File: config.mk
export PLATFORM = asap7
export DESIGN_NAME = w_writeback_stage_flat
export DESIGN_NICKNAME = d
export VERILOG_FILES = /design/src/rtl/w_writeback_stage_if.sv /design/src/rtl/w_writeback_stage.sv /design/src/flat_wrapper.sv
export SDC_FILE = /design/constraint.sdc
export NUM_CORES = 1
export LEC_CHECK = 0
export ABC_AREA = 1
export ABC_CLOCK_PERIOD_IN_PS = 290
export BUFFER_PORTS_ARGS = -buffer_cell BUFx2_ASAP7_75t_R
export CAP_MARGIN = 0
export CORE_MARGIN = 1.5
export CORE_UTILIZATION = 25
export CORNER = TC
export CTS_CLUSTER_SIZE = 10
export DETAILED_ROUTE_END_ITERATION = 6
export GPL_TIMING_DRIVEN = 0
export SYNTH_ARGS = -nofsm -noshare
export SYNTH_HDL_FRONTEND = slang
export SYNTH_SLANG_ARGS = --single-unit
File: constraint.sdc
# times in ps, capacitances in fF
create_clock -name clk -period 290 [get_ports clk]
set_input_delay 58 -clock clk [delete_from_list [all_inputs] [get_ports clk]]
set_output_delay 58 -clock clk [all_outputs]
set_load 0.5 [all_outputs]
File: src/rtl/w_writeback_stage_if.sv
// -----------------------------------------------------------------------------
// w_writeback_stage_if
// Bundles the M-stage results that feed the M/W pipeline register and the
// W-stage write interface it drives.
//   M side (into the stage): M_Valid, M_RegWrite, M_A3, M_WDSel, M_LoadType,
//                            M_ALUResult, M_MemRData, M_PC
//   W side (out of stage)  : W_RegWrite, W_A3, W_RegData, W_PC, W_Valid,
//                            W_RetireCount
// Modports:
//   master - the upstream pipeline / environment: drives M_*, observes W_*
//   slave  - the writeback stage: reads M_*, drives W_*
// -----------------------------------------------------------------------------
interface w_writeback_stage_if;
  logic        M_Valid;
  logic        M_RegWrite;
  logic [4:0]  M_A3;
  logic [1:0]  M_WDSel;
  logic [2:0]  M_LoadType;
  logic [31:0] M_ALUResult;
  logic [31:0] M_MemRData;
  logic [31:0] M_PC;

  logic        W_RegWrite;
  logic [4:0]  W_A3;
  logic [31:0] W_RegData;
  logic [31:0] W_PC;
  logic        W_Valid;
  logic [31:0] W_RetireCount;

  modport master (
    output M_Valid, M_RegWrite, M_A3, M_WDSel, M_LoadType,
           M_ALUResult, M_MemRData, M_PC,
    input  W_RegWrite, W_A3, W_RegData, W_PC, W_Valid, W_RetireCount
  );

  modport slave (
    input  M_Valid, M_RegWrite, M_A3, M_WDSel, M_LoadType,
           M_ALUResult, M_MemRData, M_PC,
    output W_RegWrite, W_A3, W_RegData, W_PC, W_Valid, W_RetireCount
  );
endinterface

File: src/rtl/w_writeback_stage.sv
// -----------------------------------------------------------------------------
// w_writeback_stage
// M/W pipeline register and writeback-value source for the five-stage MIPS
// core. Latches M-stage results every cycle (no stall), then combinationally
// selects the GRF write data from the latched fields: ALU result, extracted
// and extended load data, or PC+8 (link). Also counts retired instructions.
// Ports:
//   clk    - system clock, rising edge
//   reset  - synchronous, active-high; overrides every other input
//   wb     - w_writeback_stage_if.slave: M_* inputs, W_* outputs
// Parameters:
//   RESET_PC - W_PC after reset
// -----------------------------------------------------------------------------
module w_writeback_stage #(
  parameter logic [31:0] RESET_PC = 32'h0000_3000
) (
  input  logic                   clk,
  input  logic                   reset,
  w_writeback_stage_if.slave     wb
);

  typedef enum logic [1:0] {
    WD_ALU  = 2'b00,
    WD_MEM  = 2'b01,
    WD_PC8  = 2'b10,
    WD_RSVD = 2'b11
  } wd_sel_e;

  typedef enum logic [2:0] {
    LT_LW  = 3'b000,
    LT_LB  = 3'b001,
    LT_LBU = 3'b010,
    LT_LH  = 3'b011,
    LT_LHU = 3'b100
  } load_type_e;

  // Latched M-stage fields.
  logic        valid_q;
  logic        reg_write_q;
  logic [4:0]  a3_q;
  wd_sel_e     wd_sel_q;
  load_type_e  load_type_q;
  logic [31:0] alu_result_q;
  logic [31:0] mem_rdata_q;
  logic [31:0] pc_q;
  logic [31:0] retire_cnt_q;

  // NOTE: sequential state uses non-blocking (<=) so every register samples
  // pre-edge values regardless of statement order inside the block.
  // NOTE: the data registers are reset too (not just the control bits) so
  // W_RegData and W_PC read defined values straight out of reset.
  always_ff @(posedge clk) begin
    if (reset) begin
      valid_q      <= 1'b0;
      reg_write_q  <= 1'b0;
      a3_q         <= '0;
      wd_sel_q     <= WD_ALU;
      load_type_q  <= LT_LW;
      alu_result_q <= '0;
      mem_rdata_q  <= '0;
      pc_q         <= RESET_PC;
      retire_cnt_q <= '0;
    end else begin
      // Counts the instruction currently sitting in W as it leaves; wraps
      // naturally at 2^32.
      if (valid_q) retire_cnt_q <= retire_cnt_q + 32'd1;
      valid_q      <= wb.M_Valid;
      reg_write_q  <= wb.M_RegWrite;
      a3_q         <= wb.M_A3;
      wd_sel_q     <= wd_sel_e'(wb.M_WDSel);
      load_type_q  <= load_type_e'(wb.M_LoadType);
      alu_result_q <= wb.M_ALUResult;
      mem_rdata_q  <= wb.M_MemRData;
      // Bubbles latch their PC too, keeping the W_PC trace monotonic.
      pc_q         <= wb.M_PC;
    end
  end

  // Load extraction: pick the addressed lane (little-endian), then extend.
  logic [1:0]  load_off;
  logic [7:0]  load_byte;
  logic [15:0] load_half;
  logic [31:0] load_word;

  assign load_off = alu_result_q[1:0];

  // NOTE: every always_comb output is given a default before any branch so
  // no path leaves it unassigned, which would otherwise infer a latch.
  always_comb begin
    load_byte = mem_rdata_q[7:0];
    case (load_off)
      2'd1:    load_byte = mem_rdata_q[15:8];
      2'd2:    load_byte = mem_rdata_q[23:16];
      2'd3:    load_byte = mem_rdata_q[31:24];
      default: load_byte = mem_rdata_q[7:0];
    endcase

    // Halfword lane is chosen by off[1] only; a misaligned off[0] is ignored.
    load_half = load_off[1] ? mem_rdata_q[31:16] : mem_rdata_q[15:0];

    load_word = mem_rdata_q;
    case (load_type_q)
      LT_LB:   load_word = {{24{load_byte[7]}}, load_byte};
      LT_LBU:  load_word = {24'd0, load_byte};
      LT_LH:   load_word = {{16{load_half[15]}}, load_half};
      LT_LHU:  load_word = {16'd0, load_half};
      default: load_word = mem_rdata_q;   // lw and undefined encodings
    endcase
  end

  // Writeback source select; a bubble always presents 0.
  logic [31:0] reg_data;

  always_comb begin
    reg_data = alu_result_q;
    case (wd_sel_q)
      WD_MEM:  reg_data = load_word;
      WD_PC8:  reg_data = pc_q + 32'd8;
      default: reg_data = alu_result_q;   // ALU and the reserved encoding
    endcase
    if (!valid_q) reg_data = '0;
  end

  assign wb.W_RegWrite    = valid_q & reg_write_q & (a3_q != 5'd0);
  assign wb.W_A3          = a3_q;
  assign wb.W_RegData     = reg_data;
  assign wb.W_PC          = pc_q;
  assign wb.W_Valid       = valid_q;
  assign wb.W_RetireCount = retire_cnt_q;

endmodule

File: src/flat_wrapper.sv
// flat-port wrapper written by rule: the top's interface ports become plain ports
module w_writeback_stage_flat 
#(
  parameter logic [31:0] RESET_PC = 32'h0000_3000
)
  (clk, reset, wb_M_Valid, wb_M_RegWrite, wb_M_A3, wb_M_WDSel, wb_M_LoadType, wb_M_ALUResult, wb_M_MemRData, wb_M_PC, wb_W_RegWrite, wb_W_A3, wb_W_RegData, wb_W_PC, wb_W_Valid, wb_W_RetireCount);
  w_writeback_stage_if wb_i ();
  input  logic clk;
  input  logic reset;
  input wire logic [$bits(wb_i.M_Valid)-1:0] wb_M_Valid;
  input wire logic [$bits(wb_i.M_RegWrite)-1:0] wb_M_RegWrite;
  input wire logic [$bits(wb_i.M_A3)-1:0] wb_M_A3;
  input wire logic [$bits(wb_i.M_WDSel)-1:0] wb_M_WDSel;
  input wire logic [$bits(wb_i.M_LoadType)-1:0] wb_M_LoadType;
  input wire logic [$bits(wb_i.M_ALUResult)-1:0] wb_M_ALUResult;
  input wire logic [$bits(wb_i.M_MemRData)-1:0] wb_M_MemRData;
  input wire logic [$bits(wb_i.M_PC)-1:0] wb_M_PC;
  output wire logic [$bits(wb_i.W_RegWrite)-1:0] wb_W_RegWrite;
  output wire logic [$bits(wb_i.W_A3)-1:0] wb_W_A3;
  output wire logic [$bits(wb_i.W_RegData)-1:0] wb_W_RegData;
  output wire logic [$bits(wb_i.W_PC)-1:0] wb_W_PC;
  output wire logic [$bits(wb_i.W_Valid)-1:0] wb_W_Valid;
  output wire logic [$bits(wb_i.W_RetireCount)-1:0] wb_W_RetireCount;
  assign wb_i.M_Valid = wb_M_Valid;
  assign wb_i.M_RegWrite = wb_M_RegWrite;
  assign wb_i.M_A3 = wb_M_A3;
  assign wb_i.M_WDSel = wb_M_WDSel;
  assign wb_i.M_LoadType = wb_M_LoadType;
  assign wb_i.M_ALUResult = wb_M_ALUResult;
  assign wb_i.M_MemRData = wb_M_MemRData;
  assign wb_i.M_PC = wb_M_PC;
  assign wb_W_RegWrite = wb_i.W_RegWrite;
  assign wb_W_A3 = wb_i.W_A3;
  assign wb_W_RegData = wb_i.W_RegData;
  assign wb_W_PC = wb_i.W_PC;
  assign wb_W_Valid = wb_i.W_Valid;
  assign wb_W_RetireCount = wb_i.W_RetireCount;
  w_writeback_stage #(.RESET_PC(RESET_PC)) u_core (.clk(clk), .reset(reset), .wb(wb_i));
endmodule
== Word-level counts from Yosys, hierarchy flattened ==
Index checks and enable logic that the tools add are counted.

* Input bits: 110
* Register bits: 140
* Word-level logic and storage cells: 28

* Muxes and demuxes: 5
* Equal/unequal tests: 9
* Add/sub/neg operators: 2
* Bitwise logic cells: 2
* Reduce and logical (&&, ||, !) cells: 1

{| class="wikitable"
|+ Operators by type and width
! operator !! number
|-
| 32-bit case mux with 4 select lines || 1
|-
| 32-bit case mux with 2 select lines || 1
|-
| 32-bit by 1-bit adder with 32-bit output (second input constant) || 1
|-
| 32-bit by 4-bit adder with 32-bit output (second input constant) || 1
|-
| 32-bit two-way mux || 1
|-
| 8-bit case mux with 3 select lines || 1
|-
| 16-bit two-way mux || 1
|-
| 2-bit equality test (second input constant) || 3
|-
| 3-bit by 2-bit equality test with 1-bit output (second input constant) || 2
|-
| 5-bit nonzero test || 1
|-
| 2-bit by 1-bit equality test with 1-bit output (second input constant) || 2
|-
| 3-bit by 1-bit equality test with 1-bit output (second input constant) || 1
|-
| 3-bit equality test (second input constant) || 1
|-
| 1-bit bitwise AND || 2
|}

== Logic depth before layout (Yosys ltp) ==
Gate-level depths: netlist of run 1.

* Depth after elaboration: 5
* Gate-level depth with buffers: 10

== Least setup slack after synthesis of run 1 ==
No wires, ideal clock.

* Path type: flip-flop to output port
* Start point: reg u_core.pc_q[3], in the netlist u_core.wb.W_PC[3]
* End point: out wb_W_RegData[22]
* Buffers on the path: 0
* Stages on the path, launching flop included: 10
* Arrival: 240.9 ps
* Setup slack: -8.9 ps
* Data required time: 232.0 ps
* Cell sequence: DFFHQNx1 NOR2x2 NAND2x2 NOR2x2 NAND2x2 NOR2x1 INVx2 OAI21x1 NAND2x1 AOI21x1

* Longest elaborated chain between the ends: 3

{| class="wikitable"
|+ Ends and longest elaborated chain
! what !! line !! source
|-
| start: declaration || w_writeback_stage.sv:45 || <nowiki>logic [31:0] pc_q;</nowiki>
|-
| start signal: assignment || w_writeback_stage.sv:75 || <nowiki>pc_q <= wb.M_PC;</nowiki>
|-
| 32-bit by 4-bit adder with 32-bit output || w_writeback_stage.sv:118 || <nowiki>WD_PC8: reg_data = pc_q + 32'd8;</nowiki>
|-
| 32-bit case mux with 2 select lines || w_writeback_stage.sv:116 || <nowiki>case (wd_sel_q)</nowiki>
|-
| 32-bit two-way mux || w_writeback_stage.sv:121 || <nowiki>if (!valid_q) reg_data = '0;</nowiki>
|-
| end: declaration || flat_wrapper.sv:20 || <nowiki>output wire logic [$bits(wb_i.W_RegData)-1:0] wb_W_RegData;</nowiki>
|}

Every way passes these cells.

== Final worst setup path of run 1 ==
* Start point: reg u_core.alu_result_q[1]
* End point: out wb_W_RegData[25]

* Longest elaborated chain between the ends: 5

{| class="wikitable"
|+ Ends and longest elaborated chain
! what !! line !! source
|-
| start: declaration || w_writeback_stage.sv:43 || <nowiki>logic [31:0] alu_result_q;</nowiki>
|-
| start signal: assignment || w_writeback_stage.sv:72 || <nowiki>alu_result_q <= wb.M_ALUResult;</nowiki>
|-
| 2-bit equality test / 2-bit by 1-bit equality test with 1-bit output (equally long branches) || w_writeback_stage.sv:91 || <nowiki>case (load_off)</nowiki>
|-
| 8-bit case mux with 3 select lines || w_writeback_stage.sv:91 ||
|-
| 32-bit case mux with 4 select lines (*) || w_writeback_stage.sv:102 || <nowiki>case (load_type_q)</nowiki>
|-
| 32-bit case mux with 2 select lines (*) || w_writeback_stage.sv:116 ||
|-
| 32-bit two-way mux (*) || w_writeback_stage.sv:121 ||
|}

Mark *: on every way between the ends. The rest lies on a longest branch, timed or not.

==> impl_table.tex, run 1 <==
\begin{tabular}{lr}
\hline
Metric & Value \\
\hline
\multicolumn{2}{l}{\textbf{Clock network}} \\
Root Buffer Master & BUFx4\_ASAP7\_75t\_R \\
Maximum buffer depth of the clock tree & 2 \\
Clock transition at the registers of the reported paths & 15 ps \\
TritonCTS sink count & 140 \\
H-Tree Depth & 4 \\
TritonCTS clock tree & built \\
Total clock buffers created by CTS & 17 \\
Insertion delay of the later-clocked pin in the worst-skew pair & 90 ps \\
\multicolumn{2}{l}{\textbf{Synthesis}} \\
Count of state elements after synthesis & 140 \\
Post-Syn Nets & 1008 \\
Predominant post-synthesis flop cell & DFFHQNx1\_ASAP7\_75t\_R \\
Compound-cell area share of the yosys netlist & 19.9\% \\
Netlist cell types & 39 \\
Fraction of the mapped netlist area in adder cells & 0\% \\
Proportion of register bits with asynchronous set or reset after synthesis & 0\% \\
Largest family of logic cells by synthesized area & simple AND/OR/NAND/NOR gates \\
Sequential fraction of the synthesis area & 36.5\% \\
Mean instance size in the synthesized netlist & 0.124 um\^{}2 \\
Count of mapped cells out of synthesis & 898 \\
Number of warning messages in the yosys log & 1 \\
Cell area after synthesis & 112 um\^{}2 \\
Xor and xnor area share after synthesis & 1.00\% \\
Simple-gate portion of the synthesized area & 34.4\% \\
\multicolumn{2}{l}{\textbf{Finish}} \\
Nets@finish & 1485 \\
Diodes inserted & 0 \\
Fraction of final layout cells with drive strength greater than 1 & 55.0\% \\
Post-route cell area & 161 um\^{}2 \\
Final design utilization & 36.6\% \\
Area Growth Syn to Fin & 43.7\% \\
\multicolumn{2}{l}{\textbf{Global routing}} \\
Total grt overflow & 0 \\
Overall fraction of global-route tracks in use & 7.28\% \\
Maximum number of pins on one net before global-route repair & 17 \\
Wire length of the first global-routing pass & 5110 um \\
Via count of the first global-routing pass & 8755 \\
\multicolumn{2}{l}{\textbf{Route}} \\
Detailed-router iteration count before antenna repair & 4 \\
Antenna viol nets, final & 0 \\
Via-per-instance ratio & 6.01 \\
Number of remaining DRC errors & 0 \\
Number of DRC violations after detailed-routing iteration 0 & 161 \\
Routed wirelength normalized by instance count & 2.30 um \\
Aggregate routed wire length & 3550 um \\
Via count of the routed design & 9266 \\
\multicolumn{2}{l}{\textbf{Critical path}} \\
Register-to-Register Path Depth & 8 \\
CP startpoint kind & flop \\
Critical setup path kind & flop to primary output \\
Cells along the critical path & BUFx6f -> INVx8 -> NAND2x2 -> NAND2x2 -> NOR2x1 -> AOI21x1 -> BUFx6f -> NAND2x1 -> AOI21x1 -> AOI21x1 -> BUFx3 \\
Slowest cell on crit path & DFFHQNx1\_ASAP7\_75t\_R \\
Crit-path most repeated cell & AOI21x1\_ASAP7\_75t\_R \\
Origin of the worst setup path & u\_core.alu\_result\_q[1] \\
Critical path endpoint & wb\_W\_RegData[25] \\
Arrival time of data at the critical path endpoint & 359 ps \\
Critical path fanouts, max & 5 \\
Endpoint of the worst register-to-register path & u\_core.wb.W\_RetireCount[29] \\
Worst reg-to-reg setup slack & 22 ps \\
Required @ worst endpoint & 232 ps \\
Total stage count of the critical path & 11 \\
Worst flop-to-flop path startpoint & u\_core.wb.W\_RetireCount[0] \\
CP bufs+invs & 4 \\
Family with the most delay on the worst path & buffers and inverters \\
Nature of the critical path endpoint & primary output \\
Slowest Stage Delay on Critical Path & 55 ps \\
\multicolumn{2}{l}{\textbf{Power and ir drop}} \\
Tot Pwr & 0.00161 W \\
Static leakage power & 148 nW \\
Pwr Density & 10000 mW/mm\^{}2 \\
Max rail drop VDD & 0.00609 V \\
\multicolumn{2}{l}{\textbf{Min path}} \\
Kind of path behind the tightest hold check & primary input to flop \\
\multicolumn{2}{l}{\textbf{Place}} \\
Post-placement worst setup slack & -63.7 ps \\
Placement-stage cell area & 132 um\^{}2 \\
Port Buf Inserts & 212 \\
Routability congestion estimate & 0.563 \\
Detailed placement HPWL & 2790 um \\
\multicolumn{2}{l}{\textbf{STA}} \\
Achievable clock frequency & 2400 MHz \\
RSZ-0062 raised after global routing & true \\
Worst relative slew slack & 67.1\% \\
Tightest Pin Transition & 105 ps \\
Final Setup Violations & 33 \\
Final-report hold violation count & 0 \\
Final number of max-transition violations & 0 \\
Tcrit/Tclk final & 144\% \\
Final hold slack & 9.14 ps \\
Min setup slack post-route & -127 ps \\
Worst setup skew after layout & 5.14 ps \\
Tmin final & 417 ps \\
\multicolumn{2}{l}{\textbf{Floorplanning}} \\
Area enclosed by the die boundary & 583 um\^{}2 \\
Height of the chip & 24.1 um \\
Chip Width & 24.1 um \\
Starting Density & 25.5\% \\
Number of top-level design ports & 213 \\
Placeable core region & 439 um\^{}2 \\
Number of placement rows & 77 \\
\multicolumn{2}{l}{\textbf{Job}} \\
Max-cap check violation count & 0 \\
\multicolumn{2}{l}{\textbf{Status}} \\
Failing checks & negative setup slack \\
Run status & finished, violations left \\
\hline
\end{tabular}
==> worst min-delay path by stage <==
stage,slack [ps],startpoint,to,cells past startpoint
CTS,0.006,wb_M_ALUResult[28],u_core.alu_result_q[28],3
global route,0.4,wb_M_ALUResult[12],u_core.alu_result_q[12],3
detailed placement,54,u_core.wb.W_RetireCount[30],u_core.wb.W_RetireCount[30],1
floorplan,51,u_core.wb.W_RetireCount[18],u_core.wb.W_RetireCount[18],1
global placement,53,u_core.wb.W_RetireCount[18],u_core.wb.W_RetireCount[18],1
finish,9,wb_M_WDSel[0],u_core.wd_sel_q[0],3
==> what timing repair did <==
action                                  CTS  global route
hold buffers                            148            51
resized for setup                        83            17
hold endpoints to repair                108            51
pin swaps                                41            13
gates cloned                              4             0
endpoints found under the setup margin   33            34
setup buffers                            37             7
==> layout make-up <==
class | count | area (um^2)
tap | 154 | 4.49
sequential | 140 | 40.8
inverter | 123 | 6.11
timing repair buffer | 458 | 35.3
buffer | 38 | 3.86
multi-input combinational | 597 | 63.3
clock inverter | 3 | 0.248
clock buffer | 28 | 6.34
fill | 2035 | 278
==> synth_stat cells, types with 6 or more instances <==
master | n | area [um^2]
DFFHQNx1_ASAP7_75t_R | 140 | 40.8
AND2x2_ASAP7_75t_R | 123 | 10.8
INVx1_ASAP7_75t_R | 105 | 4.59
NAND2x1_ASAP7_75t_R | 92 | 8.05
NOR2x1_ASAP7_75t_R | 92 | 8.05
AOI21x1_ASAP7_75t_R | 76 | 8.86
OAI21x1_ASAP7_75t_R | 56 | 6.53
AND3x1_ASAP7_75t_R | 26 | 2.27
OA21x2_ASAP7_75t_R | 24 | 2.45
BUFx2_ASAP7_75t_R | 23 | 1.68
NAND3x1_ASAP7_75t_R | 21 | 3.37
AO21x1_ASAP7_75t_R | 16 | 1.40
NOR2x2_ASAP7_75t_R | 13 | 1.90
INVx2_ASAP7_75t_R | 11 | 0.642
NAND2x2_ASAP7_75t_R | 9 | 1.31
OA22x2_ASAP7_75t_R | 9 | 1.31
BUFx3_ASAP7_75t_R | 6 | 0.525
BUFx6f_ASAP7_75t_R | 6 | 0.875
OAI22x1_ASAP7_75t_R | 6 | 0.875
XOR2x2_ASAP7_75t_R | 6 | 0.962
==> state kept, by name, indices dropped and copies added (netlist names) <==
register and cells:
u_core.wb.W_RetireCount 32, u_core.wb.W_Valid 1, u_core.load_type_q 3, u_core.alu_result_q 32
u_core.mem_rdata_q 32, u_core.wb.W_A3 5, u_core.wb.W_PC 32, u_core.wd_sel_q 2
u_core.reg_write_q 1
==> through the flow <==
step	std cells	TNS, ps
2_1_floorplan	898	-26.1
3_3_place_gp	1264	-1553
3_5_place_dp	1264	-1568
4_1_cts	1484	-4021
5_1_grt	1541	-4463
6_report	1541	-3782
==> metal layers <==
layer / share of wire (%) / vias up / track usage (%) / routed length, um
M4: 11 / 120 / 3.95 / 380
M3: 45 / 470 / 13.4 / 1600
M7: 0 / - / 0 / 0
M1: - / 3777 / - / -
M5: 3.9 / 0 / 2.33 / 138
M2: 40 / 4899 / 16.2 / 1420
M6: 0 / 0 / 0 / 0
==> power by group <==
group	leakage [nW]	internal, W	switching, W
clock network	9.88	0.000463	0.000243
registers	31.7	0.000588	0.0000175
logic	107	0.000157	0.000144
total	148	0.00121	0.000405
==> kinds of logic after synthesis <==
| kind of cell | after synthesis |
|---|---|
| AO/OA/AOI/OAI | 192 |
| XOR/XNOR | 7 |
| buffers and inverters | 161 |
| flip-flops | 140 |
| AND/OR/NAND/NOR | 398 |
==> layout by cell type, fill, tap and decap left out, types with 6 or more instances in the layout <==
cell	count
INVx2_ASAP7_75t_R	11
OA22x2_ASAP7_75t_R	9
NAND2x2_ASAP7_75t_R	21
AOI21x1_ASAP7_75t_R	76
NAND2x1_ASAP7_75t_R	80
BUFx6f_ASAP7_75t_R	17
INVx1_ASAP7_75t_R	101
NAND3x2_ASAP7_75t_R	6
NOR2x2_ASAP7_75t_R	16
OAI22x1_ASAP7_75t_R	6
BUFx10_ASAP7_75t_R	17
OAI21x1_ASAP7_75t_R	56
AND3x1_ASAP7_75t_R	26
BUFx2_ASAP7_75t_R	398
BUFx4f_ASAP7_75t_R	7
DFFHQNx1_ASAP7_75t_R	139
AND2x2_ASAP7_75t_R	123
BUFx3_ASAP7_75t_R	75
XOR2x2_ASAP7_75t_R	6
NAND3x1_ASAP7_75t_R	16
OA21x2_ASAP7_75t_R	24
NOR2x1_ASAP7_75t_R	89
AO21x1_ASAP7_75t_R	16
==> tightest hold or removal path: cells and delay by family <==
kind	cells	cell delay, ps
buffers and inverters	2	33
and+or+nand+nor	1	19
No activity file was read; power rests on OpenSTA's default activity.
==> run 2: changes to the inputs <==
--- a/config.mk
+++ b/config.mk
@@ -5,7 +5,6 @@
 export SDC_FILE = /design/constraint.sdc
 export NUM_CORES = 1
 export LEC_CHECK = 0
-export ABC_AREA = 1
 export ABC_CLOCK_PERIOD_IN_PS = 290
 export BUFFER_PORTS_ARGS = -buffer_cell BUFx2_ASAP7_75t_R
 export CAP_MARGIN = 0
==> impl_table.tex, run 2 <==
\begin{tabular}{lr}
\hline
Metric & Value \\
\hline
\multicolumn{2}{l}{\textbf{STA}} \\
RSZ-0062 raised after global routing & true \\
Worst setup skew after layout & 5.71 ps (+0.570 ps) \\
Tmin final & 463 ps (+46.5 ps) \\
TNS Setup & -5008 ps (-1227 ps) \\
Tightest Pin Transition & 63.5 ps (-42.0 ps) \\
Worst relative slew slack & 80.2\% (+13 points) \\
Final hold slack & 5.98 ps (-3.16 ps) \\
Final-report hold violation count & 0 (unchanged) \\
Final number of max-transition violations & 0 (unchanged) \\
Tcrit/Tclk final & 160\% (+16 points) \\
Min setup slack post-route & -173 ps (-46.5 ps) \\
Achievable clock frequency & 2160 MHz (-10\%) \\
Final Setup Violations & 46 (+39\%) \\
\multicolumn{2}{l}{\textbf{Global routing}} \\
Wire length of the first global-routing pass & 4580 um (-10\%) \\
Overall fraction of global-route tracks in use & 7.36\% (+0.074 points) \\
Maximum number of pins on one net before global-route repair & 17 (unchanged) \\
Total grt overflow & 0 (unchanged) \\
Via count of the first global-routing pass & 8186 (-6.5\%) \\
\multicolumn{2}{l}{\textbf{Status}} \\
Run status & finished, violations left \\
Failing checks & negative setup slack \\
\multicolumn{2}{l}{\textbf{Synthesis}} \\
Number of warning messages in the yosys log & 1 (unchanged) \\
Most area-consuming cells after synthesis & DFFHQNx1\_ASAP7\_75t\_R, AND2x2\_ASAP7\_75t\_R, OA211x2\_ASAP7\_75t\_R \\
Proportion of register bits with asynchronous set or reset after synthesis & 0\% (unchanged) \\
Xor and xnor area share after synthesis & 2.31\% (+1.3 points) \\
Count of mapped cells out of synthesis & 760 (-15\%) \\
Post-Syn Nets & 870 (-14\%) \\
Simple-gate portion of the synthesized area & 27.3\% (-7.0 points) \\
Cell type contributing the most total cell area after synthesis & DFFHQNx1\_ASAP7\_75t\_R \\
Most frequent cells after synthesis & DFFHQNx1\_ASAP7\_75t\_R, AND2x2\_ASAP7\_75t\_R, INVx1\_ASAP7\_75t\_R \\
Most common cell in the netlist & DFFHQNx1\_ASAP7\_75t\_R \\
Sequential fraction of the synthesis area & 41.8\% (+5.3 points) \\
Predominant post-synthesis flop cell & DFFHQNx1\_ASAP7\_75t\_R \\
Netlist cell types & 37 (-5.1\%) \\
Fraction of the mapped netlist area in adder cells & 1.21\% (+1.2 points) \\
Largest family of logic cells by synthesized area & simple AND/OR/NAND/NOR gates \\
Compound-cell area share of the yosys netlist & 20.3\% (+0.40 points) \\
Mean instance size in the synthesized netlist & 0.129 um\^{}2 (+3.3\%) \\
Cell area after synthesis & 97.7 um\^{}2 (-13\%) \\
Share of the synthesized area in the top cell type & 41.8\% (+5.3 points) \\
Count of state elements after synthesis & 140 (unchanged) \\
\multicolumn{2}{l}{\textbf{Critical path}} \\
CP startpoint kind & flop \\
Worst flop-to-flop path startpoint & u\_core.wb.W\_Valid \\
Family with the most delay on the worst path & simple AND/OR/NAND/NOR gates \\
Critical path fanouts, max & 4 (-1) \\
Register-to-Register Path Depth & 9 (+1) \\
Required @ worst endpoint & 232 ps (about the same) \\
Slowest cell on crit path & OR5x1\_ASAP7\_75t\_R \\
Arrival time of data at the critical path endpoint & 405 ps (+46 ps) \\
CP bufs+invs & 1 (-3) \\
Critical setup path kind & flop to primary output \\
Endpoint of the worst register-to-register path & u\_core.wb.W\_RetireCount[27] \\
Worst reg-to-reg setup slack & -50 ps (-71 ps) \\
Total stage count of the critical path & 7 (-4) \\
Slowest Stage Delay on Critical Path & 59 ps (+4 ps) \\
Cells along the critical path & OR5x1 -> OR3x2 -> OR4x1 -> OR3x1 -> XNOR2x2 -> AO32x1 -> BUFx3 \\
Nature of the critical path endpoint & primary output \\
\multicolumn{2}{l}{\textbf{Clock network}} \\
TritonCTS clock tree & built \\
Maximum buffer depth of the clock tree & 2 (unchanged) \\
H-Tree Depth & 4 (unchanged) \\
Clock transition at the registers of the reported paths & 17 ps (+2 ps) \\
Total clock buffers created by CTS & 17 (unchanged) \\
Root Buffer Master & BUFx4\_ASAP7\_75t\_R \\
TritonCTS sink count & 140 (unchanged) \\
Insertion delay of the later-clocked pin in the worst-skew pair & 87 ps (-3 ps) \\
\multicolumn{2}{l}{\textbf{Min path}} \\
Kind of path behind the tightest hold check & primary input to flop \\
Launch instance of the worst min-delay path & wb\_M\_PC[24] \\
Hold Path Sink & u\_core.wb.W\_PC[24] \\
Min-Delay Path Depth & 3 (unchanged) \\
\multicolumn{2}{l}{\textbf{Floorplanning}} \\
Number of top-level design ports & 213 (unchanged) \\
Height of the chip & 22.8 um (-5.7\%) \\
Starting Density & 25.5\% (+0.035 points) \\
Chip Width & 22.8 um (-5.7\%) \\
Placeable core region & 383 um\^{}2 (-13\%) \\
Area enclosed by the die boundary & 518 um\^{}2 (-11\%) \\
Number of placement rows & 72 (-6.5\%) \\
\multicolumn{2}{l}{\textbf{Route}} \\
Via count of the routed design & 8617 (-7.0\%) \\
Number of remaining DRC errors & 0 (unchanged) \\
Via-per-instance ratio & 6.46 (+7.5\%) \\
Aggregate routed wire length & 3220 um (-9.3\%) \\
Antenna viol nets, final & 0 (unchanged) \\
Detailed-router iteration count before antenna repair & 4 (unchanged) \\
Number of DRC violations after detailed-routing iteration 0 & 178 (+11\%) \\
Routed wirelength normalized by instance count & 2.41 um (+4.9\%) \\
\multicolumn{2}{l}{\textbf{Power and ir drop}} \\
Max rail drop VDD & 0.00426 V (-30\%) \\
Static leakage power & 142 nW (-4.5\%) \\
Pwr Density & 10400 mW/mm\^{}2 (+3.9\%) \\
\multicolumn{2}{l}{\textbf{Finish}} \\
Fraction of final layout cells with drive strength greater than 1 & 62.7\% (+7.6 points) \\
Area Growth Syn to Fin & 45.9\% \\
Post-route cell area & 143 um\^{}2 (-11\%) \\
Nets@finish & 1286 (-13\%) \\
Number of inserted filler cells in the final layout & 1838 (-9.7\%) \\
Cell Count, Final, Fillers Out & 1333 (-13\%) \\
Commonest cells after routing, fill and taps aside & BUFx2\_ASAP7\_75t\_R, DFFHQNx1\_ASAP7\_75t\_R, AND2x2\_ASAP7\_75t\_R \\
Diodes inserted & 0 (unchanged) \\
Most frequent standard cell in the layout excluding fill and tap cells & BUFx2\_ASAP7\_75t\_R \\
\multicolumn{2}{l}{\textbf{Place}} \\
Routability congestion estimate & 0.592 (+5.1\%) \\
Cells after DPL & 1116 (-12\%) \\
Detailed placement HPWL & 2480 um (-11\%) \\
Placement-stage cell area & 118 um\^{}2 (-11\%) \\
Port Buf Inserts & 212 (unchanged) \\
Post-placement worst setup slack & -125 ps (-61.4 ps) \\
\multicolumn{2}{l}{\textbf{Job}} \\
Max-cap check violation count & 0 (unchanged) \\
\hline
\end{tabular}
-- run 2: routing by layer --
layer  global-route usage [%]  routed length [um]
M3                       12.9                1340
M7                          0                   0
M2                       16.9                1280
M4                       4.48                 467
M6                          0                   0
M5                       2.09                 130
-- run 2: layout make-up --
cell class | count | area, um^2 | area share (%)
well taps | 144 | 4.20 | 2.95
clock buffers | 20 | 4.45 | 3.12
flip-flops and latches | 140 | 40.9 | 28.7
repair buffers | 397 | 31.9 | 22.4
inverters | 87 | 3.99 | 2.80
plain buffers | 42 | 4.13 | 2.89
clock inverters | 12 | 2.14 | 1.50
multi-input cells | 491 | 50.9 | 35.7
-- run 2: cell families after synthesis --
kind of cell | count (synthesis)
simple gates | 298
compound gates | 170
flops | 140
fa+ha+maj | 9
buf+inv | 129
xor+xnor | 14
-- run 2: power by group --
part	total, W	switching, W	internal [W]
Combinational	0.000253	0.000105	0.000148
Clock	0.000628	0.000276	0.000352
Sequential	0.000606	0.0000189	0.000587
Total	0.00149	0.000400	0.00109
-- run 2: worst register-to-register path, stage delays in order (launching register included) --
cell	delay (ps)
DFFHQNx1_ASAP7_75t_R	60
BUFx3_ASAP7_75t_R	26
OR4x1_ASAP7_75t_R	37
OR3x1_ASAP7_75t_R	37
OR5x1_ASAP7_75t_R	53
BUFx6f_ASAP7_75t_R	23
BUFx6f_ASAP7_75t_R	19
OR3x1_ASAP7_75t_R	31
NAND2x1_ASAP7_75t_R	12
OA211x2_ASAP7_75t_R	28
-- run 2: what timing repair did --
action                                  4_1_cts  5_1_grt
cloned                                        2        2
hold endpoints to repair                    109        2
setup buffers                                49       21
pin swaps                                    54       37
hold buffers                                109        2
resized for setup                            80       22
endpoints found under the setup margin       48       50
-- run 2: how the worst max path moves through the flow --
stage,start,to,slack (ps)
floorplan,u_core.wb.W_PC[6],wb_W_RegData[27],-81
global placement,u_core.wb.W_PC[6],wb_W_RegData[28],-125
detailed placement,u_core.wb.W_PC[6],wb_W_RegData[28],-125
CTS,u_core.wb.W_PC[5],wb_W_RegData[31],-187
global route,u_core.wb.W_PC[7],wb_W_RegData[31],-191
finish,u_core.wb.W_PC[7],wb_W_RegData[31],-173
-- run 2: through the flow --
stage	util (%)	total power [W]
finish	37.2	0.00149
global route	37.2	0.00153
CTS	36.4	0.00149
detailed placement	30.7	0.000822
global placement	30.7	0.000821
floorplan	-	0.000755
